==> config.mk <==
export PLATFORM = ihp-sg13g2
export DESIGN_NAME = mem_access_unit_flat
export DESIGN_NICKNAME = d
export VERILOG_FILES = /design/src/rtl/mem_access_unit_if.sv /design/src/rtl/mem_access_unit.sv /design/src/flat_wrapper.sv
export SDC_FILE = /design/constraint.sdc
export NUM_CORES = 1
export LEC_CHECK = 0
export ABC_AREA = 1
export BUFFER_PORTS_ARGS = -buffer_cell sg13g2_buf_2
export CAP_MARGIN = 25
export CORE_MARGIN = 17
export CORE_UTILIZATION = 50
export DETAILED_ROUTE_END_ITERATION = 10
export PLACE_DENSITY = 0.84
export SYNTH_ARGS = -nofsm -noshare
export SYNTH_HDL_FRONTEND = slang
export SYNTH_SLANG_ARGS = --single-unit
==> constraint.sdc <==
create_clock -name clk -period 1.25 [get_ports clk]
set_input_delay 0.125 -clock clk [delete_from_list [all_inputs] [get_ports clk]]
set_output_delay 0.125 -clock clk [all_outputs]
set_load 0.005 [all_outputs]
==> src/rtl/mem_access_unit_if.sv <==
`default_nettype none
`timescale 1ns/1ps
// ============================================================================
// Module   : mem_access_unit_if
// Purpose  : Core-side request/response and BRAM-side bus of the load/store unit.
// Revision : 1.0 - initial release
// ============================================================================
interface mem_access_unit_if;
    logic        req_valid;
    logic        req_write;
    logic [2:0]  req_funct3;
    logic [31:0] req_addr;
    logic [31:0] req_wdata;
    logic        req_ready;
    logic        resp_valid;
    logic [31:0] resp_rdata;
    logic        resp_error;
    logic [31:0] memAddress;
    logic [31:0] memWriteData;
    logic        memWrite;
    logic [3:0]  byteMask;
    logic [31:0] memReadData;

    // master = core plus BRAM side, slave = the access unit itself
    modport master (
        output req_valid, req_write, req_funct3, req_addr, req_wdata, memReadData,
        input  req_ready, resp_valid, resp_rdata, resp_error,
               memAddress, memWriteData, memWrite, byteMask
    );
    modport slave (
        input  req_valid, req_write, req_funct3, req_addr, req_wdata, memReadData,
        output req_ready, resp_valid, resp_rdata, resp_error,
               memAddress, memWriteData, memWrite, byteMask
    );
endinterface
`default_nettype wire

==> src/rtl/mem_access_unit.sv <==
`default_nettype none
`timescale 1ns/1ps
// ============================================================================
// Module   : mem_access_unit
// Purpose  : RISC-V load/store front end driving a word-wide BRAM port.
// Revision : 1.0 - initial release
// ============================================================================
module mem_access_unit #(
    parameter int READ_LATENCY = 1
) (
    input  wire logic         clk,
    input  wire logic         reset,
    mem_access_unit_if.slave  bus
);
    localparam logic [1:0] c_IDLE   = 2'd0;
    localparam logic [1:0] c_ACCESS = 2'd1;
    localparam logic [1:0] c_WAIT   = 2'd2;
    localparam logic [1:0] c_RESP   = 2'd3;

    localparam int              c_CNT_W    = (READ_LATENCY > 1) ? $clog2(READ_LATENCY) : 1;
    localparam logic [c_CNT_W-1:0] c_CNT_LAST = c_CNT_W'(READ_LATENCY - 1);

    logic [1:0]         r_state;
    logic [1:0]         w_next;
    logic               r_write;
    logic [2:0]         r_funct3;
    logic [1:0]         r_lane;
    logic [31:0]        r_addr;
    logic [31:0]        r_wdata;
    logic [3:0]         r_mask;
    logic [31:0]        r_rdata;
    logic               r_err;
    logic [c_CNT_W-1:0] r_cnt;

    logic               w_accept;
    logic               w_illegal;
    logic               w_last_wait;
    logic [3:0]         w_mask;
    logic [31:0]        w_lane_data;
    logic [7:0]         w_byte;
    logic [15:0]        w_half;
    logic [31:0]        w_load;

    assign w_accept    = bus.req_valid && bus.req_ready;
    assign w_last_wait = (r_state == c_WAIT) && (r_cnt == c_CNT_LAST);

    // funct3[1:0] is the access size; 2'b11 is never legal
    always_comb begin
        w_illegal = 1'b0;
        if (bus.req_write) begin
            if (bus.req_funct3[2] || bus.req_funct3 == 3'b011)
                w_illegal = 1'b1;
        end else begin
            if (bus.req_funct3 == 3'b011 || bus.req_funct3 == 3'b110 || bus.req_funct3 == 3'b111)
                w_illegal = 1'b1;
        end
        if (bus.req_funct3[1:0] == 2'b01 && bus.req_addr[0])
            w_illegal = 1'b1;
        if (bus.req_funct3[1:0] == 2'b10 && bus.req_addr[1:0] != 2'b00)
            w_illegal = 1'b1;
    end

    always_comb begin
        w_mask      = 4'b1111;
        w_lane_data = bus.req_wdata;
        case (bus.req_funct3[1:0])
            2'b00: begin
                w_mask      = 4'b0001 << bus.req_addr[1:0];
                w_lane_data = {4{bus.req_wdata[7:0]}};
            end
            2'b01: begin
                w_mask      = bus.req_addr[1] ? 4'b1100 : 4'b0011;
                w_lane_data = {2{bus.req_wdata[15:0]}};
            end
            default: ;
        endcase
    end

    assign w_byte = bus.memReadData[{r_lane, 3'b000} +: 8];
    assign w_half = bus.memReadData[{r_lane[1], 4'b0000} +: 16];

    always_comb begin
        w_load = bus.memReadData;
        case (r_funct3)
            3'b000:  w_load = {{24{w_byte[7]}}, w_byte};
            3'b001:  w_load = {{16{w_half[15]}}, w_half};
            3'b100:  w_load = {24'd0, w_byte};
            3'b101:  w_load = {16'd0, w_half};
            default: ;
        endcase
    end

    // FSM: state register
    always_ff @(posedge clk) begin
        if (reset) r_state <= c_IDLE;
        else       r_state <= w_next;
    end

    // FSM: next state
    always_comb begin
        w_next = r_state;
        case (r_state)
            c_IDLE:   if (w_accept) w_next = w_illegal ? c_RESP : c_ACCESS;
            c_ACCESS: w_next = r_write ? c_RESP : c_WAIT;
            c_WAIT:   if (w_last_wait) w_next = c_RESP;
            default:  w_next = c_IDLE;
        endcase
    end

    // FSM: outputs; strobes are gated by reset so an interrupted store never lands
    always_comb begin
        bus.req_ready    = (r_state == c_IDLE) && !reset;
        bus.resp_valid   = (r_state == c_RESP) && !reset;
        bus.memWrite     = (r_state == c_ACCESS) && r_write && !reset;
        bus.byteMask     = ((r_state == c_ACCESS) && r_write && !reset) ? r_mask : 4'b0000;
        bus.memAddress   = r_addr;
        bus.memWriteData = r_wdata;
        bus.resp_rdata   = r_rdata;
        bus.resp_error   = r_err;
    end

    // Response registers change only on entry to RESP so they hold between responses
    always_ff @(posedge clk) begin
        if (reset) begin
            r_write  <= 1'b0;
            r_funct3 <= 3'd0;
            r_lane   <= 2'd0;
            r_addr   <= 32'd0;
            r_wdata  <= 32'd0;
            r_mask   <= 4'd0;
            r_rdata  <= 32'd0;
            r_err    <= 1'b0;
            r_cnt    <= '0;
        end else begin
            if (w_accept) begin
                r_write  <= bus.req_write;
                r_funct3 <= bus.req_funct3;
                r_lane   <= bus.req_addr[1:0];
                r_addr   <= {bus.req_addr[31:2], 2'b00};
                r_wdata  <= w_lane_data;
                r_mask   <= w_mask;
                if (w_illegal) begin
                    r_rdata <= 32'd0;
                    r_err   <= 1'b1;
                end
            end
            if (r_state == c_ACCESS && r_write) begin
                r_rdata <= 32'd0;
                r_err   <= 1'b0;
            end
            if (w_last_wait) begin
                r_rdata <= w_load;
                r_err   <= 1'b0;
            end
            if (r_state == c_WAIT) r_cnt <= r_cnt + c_CNT_W'(1);
            else                   r_cnt <= '0;
        end
    end
endmodule
`default_nettype wire

==> src/flat_wrapper.sv <==
// flat-port wrapper written by rule: the top's interface ports become plain ports
module mem_access_unit_flat 
#(
    parameter int READ_LATENCY = 1
)
  (clk, reset, bus_req_valid, bus_req_write, bus_req_funct3, bus_req_addr, bus_req_wdata, bus_memReadData, bus_req_ready, bus_resp_valid, bus_resp_rdata, bus_resp_error, bus_memAddress, bus_memWriteData, bus_memWrite, bus_byteMask);
  mem_access_unit_if bus_i ();
  input  wire logic clk;
  input  wire logic reset;
  input wire logic [$bits(bus_i.req_valid)-1:0] bus_req_valid;
  input wire logic [$bits(bus_i.req_write)-1:0] bus_req_write;
  input wire logic [$bits(bus_i.req_funct3)-1:0] bus_req_funct3;
  input wire logic [$bits(bus_i.req_addr)-1:0] bus_req_addr;
  input wire logic [$bits(bus_i.req_wdata)-1:0] bus_req_wdata;
  input wire logic [$bits(bus_i.memReadData)-1:0] bus_memReadData;
  output wire logic [$bits(bus_i.req_ready)-1:0] bus_req_ready;
  output wire logic [$bits(bus_i.resp_valid)-1:0] bus_resp_valid;
  output wire logic [$bits(bus_i.resp_rdata)-1:0] bus_resp_rdata;
  output wire logic [$bits(bus_i.resp_error)-1:0] bus_resp_error;
  output wire logic [$bits(bus_i.memAddress)-1:0] bus_memAddress;
  output wire logic [$bits(bus_i.memWriteData)-1:0] bus_memWriteData;
  output wire logic [$bits(bus_i.memWrite)-1:0] bus_memWrite;
  output wire logic [$bits(bus_i.byteMask)-1:0] bus_byteMask;
  assign bus_i.req_valid = bus_req_valid;
  assign bus_i.req_write = bus_req_write;
  assign bus_i.req_funct3 = bus_req_funct3;
  assign bus_i.req_addr = bus_req_addr;
  assign bus_i.req_wdata = bus_req_wdata;
  assign bus_i.memReadData = bus_memReadData;
  assign bus_req_ready = bus_i.req_ready;
  assign bus_resp_valid = bus_i.resp_valid;
  assign bus_resp_rdata = bus_i.resp_rdata;
  assign bus_resp_error = bus_i.resp_error;
  assign bus_memAddress = bus_i.memAddress;
  assign bus_memWriteData = bus_i.memWriteData;
  assign bus_memWrite = bus_i.memWrite;
  assign bus_byteMask = bus_i.byteMask;
  mem_access_unit #(.READ_LATENCY(READ_LATENCY)) u_core (.clk(clk), .reset(reset), .bus(bus_i));
endmodule
==> impl_metrics.ini, run 1 <==
[run_status]
status = finished with violations
failed_checks = max-fanout violations

[placement]
dp_hpwl_mm = 20.1
io_buffers = 204
place_congestion = 0.591

[grt]
antenna_found_initial = 0
grt_pass1_wl_mm = 38.2
grt-ovfl-total = 0
grt.total_usage = 0.108
grt_max_degree = 17
grt_pass1_vias = 5682

[sta]
slew_headroom = 0.872
setup_viol = 0
grt_setup_unrepaired = no
timing.fmax_mhz = 876
tightest_slew_ns = 0.320
drv_slew = 0
finalCritPeriodShare = 0.913
final.setup_skew_ns = 0.00500
finalHoldViolations = 0
fanout_violations = 1
tns_ns = 0
period_minus_slack_ns = 1.14

[setup_path]
path_class = reg -> out
crit_start = u_core.r_state[1]$_SDFFE_PP0P_
cp.arrival_ns = 1.02
rrSetupSlack_ns = 0.11
crit_fanout = 5
required_ns = 1.12
worst_setup_path_start_kind = flip-flop
ff2ff_path_depth = 8
reg2reg_from = u_core.r_state[1]$_SDFFE_PP0P_
endpoint = bus_byteMask[3]
endpoint_kind = output port
r2r_end = u_core.bus.memWriteData[18]$_SDFFE_PP0P_

[finish]
syn2layout_area_growth_pct = 38.0
final.fill_count = 938
layout.cells.most_common = buf_2
nets = 1150
drive_gt1_frac = 0.273
layout_common_cells = buf_2, nand2_1, dfrbpq_1, tiehi, nand3_1
utilization = 0.705
diodes = 0

[synth]
post_synth.cell_area_avg_um2 = 15.1
synthMuxAreaShare = 0
yosysSeqAreaShare = 0.521
synth_xor_area_frac = 0
synth_comb_area_leader = simple AND/OR/NAND/NOR gates
synth_compound_area_frac = 0.144
synth.distinct_cells = 27
synth_ff_type = dfrbpq_1
yosys_warnings = 1
syn_area_um2 = 10200
yosys.area_share.simple = 0.246
synth-seq-cells = 108
netlist_instances = 672

[pwr]
intPower_w = 0.00752
switchingPower_w = 0.00173
pwr-share-seq = 0.562
combPwrFrac = 0.125
swShare = 0.187
vdd_drop_max_v = 0.0156
power_w = 0.00925
leakage_nw = 468
clockPowerShare = 0.313
powerDensity_nw_per_um2 = 660

[detailed_routing]
routedWlPerCell_um = 23.7
route.metal3.wl_mm = 11.1
drt-pass1-iter-count = 4
drc_errors = 0
detail-route-antenna-nets = 0
wirelength_metal2_mm = 13.1
vias = 5552
wl_metal4_um = 676
vias_per_cell = 5.29
routed_wl_mm = 24.9
drt_iter0_markers = 282

[clock_tree]
cts_tree = built
path_clk_slew_ns = 0.03
root_buffer = buf_8
post-cts-setup-buffers = 0
clock-sinks = 108
cts_buffer_depth = 2
insertion_delay_ns = 0.29
htreeDepth = 4
cts_made_buffers = 17

[floorplan]
die_h_um = 177
coreArea_um2 = 19900
start_util = 0.511
design.die.area_um2 = 31200
io_pins = 207
die_w_um = 177
row_count = 37
num_tap_cells = 0

[hold_path]
hold_class = in -> reg

[run]
maxCapViolations = 0
-- state kept, by name, indices dropped and copies added (netlist names) --
register                 flops
u_core.bus.memAddress       30
u_core.bus.resp_rdata       32
u_core.r_state               2
u_core.bus.resp_error        1
u_core.r_cnt                 1
u_core.r_mask                4
u_core.bus.memWriteData     32
u_core.r_lane                2
u_core.r_funct3              3
u_core.r_write               1
-- worst min path at each step --
stage | endpoint | from | depth (start not counted)
after floorplan | u_core.bus.memWriteData[7]$_SDFFE_PP0P_ | bus_req_wdata[7] | 2
after global placement | u_core.r_mask[0]$_SDFFE_PP0P_ | u_core.r_mask[0]$_SDFFE_PP0P_ | 2
after detailed placement | u_core.bus.resp_rdata[11]$_SDFFE_PP0P_ | u_core.bus.resp_rdata[11]$_SDFFE_PP0P_ | 2
after CTS | u_core.bus.memAddress[19]$_SDFFE_PP0P_ | bus_req_addr[19] | 3
after global routing | u_core.bus.memAddress[4]$_SDFFE_PP0P_ | bus_req_addr[4] | 3
final | u_core.bus.memAddress[8]$_SDFFE_PP0P_ | bus_req_addr[8] | 3
-- metrics by stage --
step	std cells	instance area, µm²	worst slack [ns]	hold WS [ns]
detailed placement	1009	12900	0.109	0.285
finish	1049	14000	0.109	0.0119
global route	1049	14000	0.0164	0.00252
CTS	1048	14000	0.0277	0.0000269
global placement	1009	12900	0.155	0.280
floorplan	780	10900	0.275	0.231
-- repair_timing --
action | in CTS | in global routing
gates resized for setup | 1 | 6
gates cloned | 0 | 0
endpoints found under the hold margin | 18 | 1
setup endpoints to repair | 1 | 14
hold buffers | 18 | 1
-- power groups by stage --
stage,Combinational [W],Sequential (W),Clock (W)
6_report,0.00116,0.00519,0.00290
5_1_grt,0.00129,0.00522,0.00306
4_1_cts,0.00114,0.00520,0.00294
3_5_place_dp,0.00110,0.00524,0
3_3_place_gp,0.00108,0.00523,0
2_1_floorplan,0.000606,0.00521,0
-- cell usage after synthesis (2+ instances only) --
| library cell | instances | area, µm² |
|---|---|---|
| a21oi_1 | 69 | 626 |
| a221oi_1 | 9 | 131 |
| a22oi_1 | 7 | 75.9 |
| buf_1 | 20 | 145 |
| buf_2 | 18 | 163 |
| buf_4 | 7 | 102 |
| buf_8 | 5 | 118 |
| dfrbpq_1 | 108 | 5290 |
| inv_1 | 58 | 316 |
| inv_2 | 5 | 36.3 |
| nand2_1 | 116 | 842 |
| nand2_2 | 29 | 316 |
| nand2b_1 | 5 | 45.4 |
| nand3_1 | 96 | 871 |
| nor2_1 | 21 | 152 |
| nor2_2 | 4 | 43.5 |
| nor2b_1 | 14 | 127 |
| nor3_1 | 4 | 36.3 |
| nor3_2 | 2 | 32.7 |
| o21ai_1 | 68 | 617 |
-- per-layer routing --
metal,up-vias,GRT usage,part of all wire
Metal1,2948,-,-
Metal2,2474,0.272,0.53
Metal3,130,0.170,0.45
Metal4,0,0.000145,0.027
Metal5,-,0,0
-- critical path, cell delays in order (launching register included) --
cell      delay (ns)
dfrbpq_1        0.21
inv_2           0.07
nand3_1         0.11
nor2_2          0.09
inv_2           0.06
nor2b_1         0.08
buf_2           0.10
-- cell type report --
cell class / count / area (µm²) / area share
clock buffers: 17 / 749 / 0.0535
multi-input cells: 448 / 3960 / 0.283
inverters: 64 / 367 / 0.0262
flip-flops and latches: 108 / 5290 / 0.378
clock inverters: 4 / 21.8 / 0.00155
repair buffers: 298 / 2820 / 0.201
tie cells: 110 / 798 / 0.0570
-- cell families (layout without fill, tap and decap cells) --
| logic type | after synthesis | count (layout) |
|---|---|---|
| simple gates | 294 | 294 |
| compound gates | 154 | 154 |
| buf+inv | 114 | 383 |
| flops | 108 | 108 |
| other cells | 2 | 110 |
Note: power is estimated with default switching activity, not from simulation.
==> run 2: changes to the inputs <==
--- a/config.mk
+++ b/config.mk
@@ -9,9 +9,9 @@
 export BUFFER_PORTS_ARGS = -buffer_cell sg13g2_buf_2
 export CAP_MARGIN = 25
 export CORE_MARGIN = 17
-export CORE_UTILIZATION = 50
+export CORE_UTILIZATION = 47
 export DETAILED_ROUTE_END_ITERATION = 10
-export PLACE_DENSITY = 0.84
+export PLACE_DENSITY = 0.83
 export SYNTH_ARGS = -nofsm -noshare
 export SYNTH_HDL_FRONTEND = slang
 export SYNTH_SLANG_ARGS = --single-unit
==> constraint.sdc (replaced) <==
create_clock -name clk -period 0.95 [get_ports clk]
set_input_delay 0.095 -clock clk [delete_from_list [all_inputs] [get_ports clk]]
set_output_delay 0.095 -clock clk [all_outputs]
set_load 0.005 [all_outputs]
==> impl_metrics.ini, run 2 (same netlist as run 1, synthesis figures left out) <==
[sta]
finalCritPeriodShare = 1.20
tns_ns = -10.35
timing.fmax_mhz = 877
tightest_slew_ns = 0.243
drv_slew = 0
slew_headroom = 0.903
fanout_violations = 1
finalHoldViolations = 0
setup_viol = 107
grt_setup_unrepaired = yes
period_minus_slack_ns = 1.14
final.setup_skew_ns = 0.00572
fin_hold_ws_ns = 0.0243
setup_ws_ns = -0.190

[detailed_routing]
drc_errors = 0
vias_per_cell = 5.78
detail-route-antenna-nets = 0
routed_wl_mm = 33.2
drt-pass1-iter-count = 4
routedWlPerCell_um = 28.9
vias = 6642
drt_iter0_markers = 574

[setup_path]
required_ns = 1.12
ff2ff_path_depth = 9
worst_setup_path_start_kind = flip-flop
cp.arrival_ns = 1.31
endpoint_kind = flip-flop
path_class = reg -> reg
r2r_end = u_core.bus.memWriteData[20]$_SDFFE_PP0P_
crit_fanout = 7
endpoint = u_core.bus.memWriteData[20]$_SDFFE_PP0P_
rrSetupSlack_ns = -0.19
crit_start = u_core.r_state[0]$_SDFFE_PP0P_
crit_path_frequent_cell = a21oi_1
reg2reg_from = u_core.r_state[0]$_SDFFE_PP0P_
slowest_stage = dfrbpq_2
crit_path_cell_trace = buf_2 -> nor3_2 -> nand2_2 -> buf_8 -> buf_1 -> buf_4 -> nor2_2 -> a21oi_1 -> a21oi_1
max_stage_delay_ns = 0.19

[run_status]
status = finished with violations
failed_checks = max-fanout violations, negative setup slack

[floorplan]
die_w_um = 181
die_h_um = 181
start_util = 0.483
row_count = 38
num_tap_cells = 0
io_pins = 207
coreArea_um2 = 21000
design.die.area_um2 = 32800

[finish]
drive_gt1_frac = 0.332
layout_common_cells = buf_2, tiehi, nand2_1
layout.cells.most_common = buf_2
diodes = 0
nets = 1239
syn2layout_area_growth_pct = 56.7
fin_area_um2 = 15900

[placement]
place_area_um2 = 13700
dp_hpwl_mm = 20.7
place_congestion = 0.583
place_worst_setup_slack_ns = -0.0996
io_buffers = 204

[grt]
grt_pass1_wl_mm = 45.7
grt-ovfl-total = 0
antenna_found_initial = 0
grt.total_usage = 0.123
grt_max_degree = 17
grt_pass1_vias = 6375

[pwr]
combPwrFrac = 0.161
power_w = 0.0130
leakage_nw = 476
switchingPower_w = 0.00264
pwr-share-seq = 0.525
vdd_drop_max_v = 0.0189
swShare = 0.203
clockPowerShare = 0.313
intPower_w = 0.0104
powerDensity_nw_per_um2 = 819

[clock_tree]
cts_made_buffers = 17
root_buffer = buf_8
insertion_delay_ns = 0.30
htreeDepth = 4
cts_tree = built
cts_buffer_depth = 2
clock-sinks = 108
path_clk_slew_ns = 0.03

[hold_path]
min_from = bus_req_funct3[2]
hold_class = in -> reg

[run]
maxCapViolations = 0
==> run 2: cell types whose count changed in the layout (fill, tap and decap cells not counted), sizes merged <==
cell         previous run  this run
dlygate4sd3            19        47
buf                   296       368
==> run 2: metal layers <==
metal | wire length, µm | GRT usage | part of all wire
Metal2 | 16100 | 0.316 | 0.48
Metal3 | 13700 | 0.182 | 0.41
Metal4 | 3310 | 0.0103 | 0.10
Metal5 | 104 | 0 | 0.0031
==> run 2: stage by stage <==
stage | util | std cells
floorplan | - | 780
global placement | 0.650 | 1059
detailed placement | 0.650 | 1059
CTS | 0.736 | 1142
global route | 0.757 | 1149
finish | 0.757 | 1149
==> run 2: how the worst min path moves through the flow <==
| stage | endpoint | slack (ns) | cells after the start |
|---|---|---|---|
| floorplan | u_core.bus.memWriteData[7]$_SDFFE_PP0P_ | 0.20 | 2 |
| global placement | u_core.bus.memAddress[24]$_SDFFE_PP0P_ | 0.27 | 3 |
| detailed placement | u_core.bus.memAddress[2]$_SDFFE_PP0P_ | 0.27 | 3 |
| CTS | u_core.bus.memWriteData[15]$_SDFFE_PP0P_ | 0.006 | 3 |
| global route | u_core.r_funct3[2]$_SDFFE_PP0P_ | -0.009 | 3 |
| finish | u_core.r_funct3[2]$_SDFFE_PP0P_ | 0.02 | 3 |
==> run 2: power groups by stage <==
stage	combinational, W	clock, W	sequential, W
2_1_floorplan	0.000798	0	0.00686
3_3_place_gp	0.00163	0	0.00688
3_5_place_dp	0.00166	0	0.00689
4_1_cts	0.00185	0.00409	0.00683
5_1_grt	0.00226	0.00430	0.00688
6_report	0.00210	0.00409	0.00685
==> run 2: timing repair <==
action | in CTS | in global routing
pin swaps | 5 | 15
endpoints found under the setup margin | 106 | 113
hold endpoints to repair | 47 | 0
setup buffers | 6 | 9
resized for setup | 32 | 59
gates cloned | 0 | 0
hold buffers | 47 | 0
==> run 2: area by class of cell <==
class / count / area [µm²]
Clock buffer: 28 / 829
Inverter: 64 / 372
Timing Repair Buffer: 387 / 4470
Tie cell: 110 / 798
Multi-Input combinational cell: 448 / 4140
Clock inverter: 4 / 21.8
Fill cell: 827 / 5110
Sequential cell: 108 / 5300
==> run 2: worst max-delay path, delay by kind of cell (launching register included) <==
family	cells	cell delay, ns
buffers and inverters	4	0.38
AO/OA/AOI/OAI	2	0.15
flip-flops	1	0.19
AND/OR/NAND/NOR	3	0.28
==> run 3: changes to the inputs <==
--- a/config.mk
+++ b/config.mk
@@ -5,13 +5,13 @@
 export SDC_FILE = /design/constraint.sdc
 export NUM_CORES = 1
 export LEC_CHECK = 0
-export ABC_AREA = 1
+export ABC_AREA = 0
 export BUFFER_PORTS_ARGS = -buffer_cell sg13g2_buf_2
 export CAP_MARGIN = 25
 export CORE_MARGIN = 17
 export CORE_UTILIZATION = 47
 export DETAILED_ROUTE_END_ITERATION = 10
-export PLACE_DENSITY = 0.83
+export PLACE_DENSITY = 0.82
 export SYNTH_ARGS = -nofsm -noshare
 export SYNTH_HDL_FRONTEND = slang
 export SYNTH_SLANG_ARGS = --single-unit
==> impl_metrics.ini, run 3 <==
[pwr]
power_w = 0.0134
powerDensity_nw_per_um2 = 793
vdd_drop_max_v = 0.0190
leakage_nw = 452

[setup_path]
slowest_stage = dfrbpq_2
rrSetupSlack_ns = -0.10
cp.arrival_ns = 1.00
path_class = reg -> out
max_stage_delay_ns = 0.20
cp_num_buf_inv = 2
crit_path_frequent_cell = buf_2
crit_path_cell_trace = or2_1 -> buf_2 -> nor2_2 -> and2_1 -> buf_2
required_ns = 0.85
path_delay_family = simple AND/OR/NAND/NOR gates
endpoint_kind = output port
worst_setup_path_start_kind = flip-flop
crit_fanout = 5

[synth]
netlist_instances = 649
yosysTopAreaCell = dfrbpq_1
yosysMostFrequentCell = dfrbpq_1
synth-seq-cells = 108
syn_area_um2 = 10400
synth_top_cells_by_count = dfrbpq_1, nand2_1, o21ai_1, nand3_1, nor2_1
synth_top_area_frac = 0.511
synth_ff_type = dfrbpq_1
yosys-top-cells-area = dfrbpq_1, o21ai_1, nand2_1
yosys_warnings = 1
yosysSeqAreaShare = 0.511
post_synth.cell_area_avg_um2 = 16.0
synth.distinct_cells = 30

[floorplan]
die_w_um = 182
die_h_um = 182
coreArea_um2 = 21200
row_count = 38
start_util = 0.488
design.die.area_um2 = 33300
num_tap_cells = 0
io_pins = 207

[sta]
finalHoldViolations = 0
setup_ws_ns = -0.149
tightest_slew_ns = 0.261
final.setup_skew_ns = 0.0142
finalCritPeriodShare = 1.16
drv_slew = 0
setup_viol = 110
grt_setup_unrepaired = yes
timing.fmax_mhz = 910
period_minus_slack_ns = 1.10
slew_headroom = 0.896
fanout_violations = 1

[clock_tree]
clock-sinks = 108
cts_buffer_depth = 2
cts_made_buffers = 17
root_buffer = buf_8
path_clk_slew_ns = 0.03
insertion_delay_ns = 0.30
cts_tree = built
htreeDepth = 4

[grt]
grt.total_usage = 0.113
grt_max_degree = 17
antenna_found_initial = 0
grt_pass1_wl_mm = 43.2
grt_pass1_vias = 6108
grt-ovfl-total = 0

[finish]
layout_common_cells = buf_2, tiehi, dfrbpq_1
final-seq-area_um2 = 5300
drive_gt1_frac = 0.379
syn2layout_area_growth_pct = 63.4
diodes = 0
utilization = 0.797
layout.cells.most_common = buf_2
final.fill_count = 778
nets = 1209
multiInputGateArea_um2 = 4850

[detailed_routing]
drt-pass1-iter-count = 5
vias = 6199
detail-route-antenna-nets = 0
drt_iter0_markers = 413
drc_errors = 0
routedWlPerCell_um = 27.1
highest_layer = Metal4
routed_wl_mm = 30.0
vias_per_cell = 5.59
wirelength_metal2_mm = 17.0
route.metal3.wl_mm = 11.7
wl_metal4_mm = 1.32

[placement]
place_congestion = 0.596
dp_hpwl_mm = 21.4
place_worst_setup_slack_ns = -0.241
io_buffers = 204

[run]
maxCapViolations = 0

[hold_path]
hold_class = in -> reg

[run_status]
status = finished with violations
failed_checks = max-fanout violations, negative setup slack
run 3: changes by cell type after synthesis, moves of 11 or more:
cell	before	now
nand3_1	96	51
nor3_1	4	17
nand2b_1	5	18
and2_1	1	17
and4_1	0	11
a21oi_1	69	28
nor2_1	21	39
nand2_2	29	1
inv_1	58	9
mux2_1	0	25
o21ai_1	68	90
run 3: repair_timing:
action                                  in CTS  in global routing
hold buffers                                42                  0
resized for setup                          111                 80
setup buffers                               18                 11
hold endpoints to repair                    42                  0
pin swaps                                   85                 56
endpoints found under the setup margin     102                113
run 3: per-stage QoR:
step,std cells,hold slack [ns],area [µm²],TNS (ns)
CTS,1099,0.00438,16300,-5.11
detailed placement,1018,0.258,13900,-6.56
global placement,1018,0.253,13900,-3.13
global route,1108,0.00448,16900,-13.50
finish,1108,0.0113,16900,-6.67
floorplan,757,0.191,11300,-0.242
run 3: worst register-to-register path, stage delays in order, from the launching register on:
cell,delay (ns)
dfrbpq_1,0.21
mux2_1,0.17
and4_2,0.23
buf_8,0.11
a221oi_1,0.04
o21ai_1,0.13
run 3: power by group:
group / internal (W) / switching (W) / total (W)
Clock: 0.00253 / 0.00137 / 0.00390
Combinational: 0.00146 / 0.00115 / 0.00260
Sequential: 0.00673 / 0.000170 / 0.00690
run 3: logic make-up (layout without fill, tap and decap cells):
family | after synthesis | count (layout) | synth area share
and+or+nand+nor | 292 | 292 | 0.242
other | 2 | 110 | 0.00140
muxes | 25 | 25 | 0.0438
DFF | 108 | 108 | 0.511
AOI/OAI and AO/OA | 147 | 147 | 0.140
buffers and inverters | 75 | 426 | 0.0615
run 3: final cells by class:
type,instances,share of cell area
timing repair buffer,396,0.305
tie,110,0.0472
clock inverter,4,0.00129
inverter,9,0.00300
multi-input combinational,464,0.287
sequential,108,0.313
clock buffer,17,0.0443
run 3: final timing paths:
check                                    startpoint  depth (start not counted)                                      end
max                  u_core.r_state[1]$_SDFFE_PP0P_                          5                          bus_byteMask[1]
min                                bus_req_wdata[7]                          3  u_core.bus.memWriteData[7]$_SDFFE_PP0P_
max reg2reg           u_core.r_lane[1]$_SDFFE_PP0P_                          5   u_core.bus.resp_rdata[28]$_SDFFE_PP0P_
min reg2reg  u_core.bus.memAddress[26]$_SDFFE_PP0P_                          2   u_core.bus.memAddress[26]$_SDFFE_PP0P_
run 3: routing by layer:
metal   global-route usage  vias to the layer above
Metal1                   -                     3133
Metal2               0.313                     2835
Metal3               0.158                      231
Metal4            0.000269                        0
Metal5                   0                        -
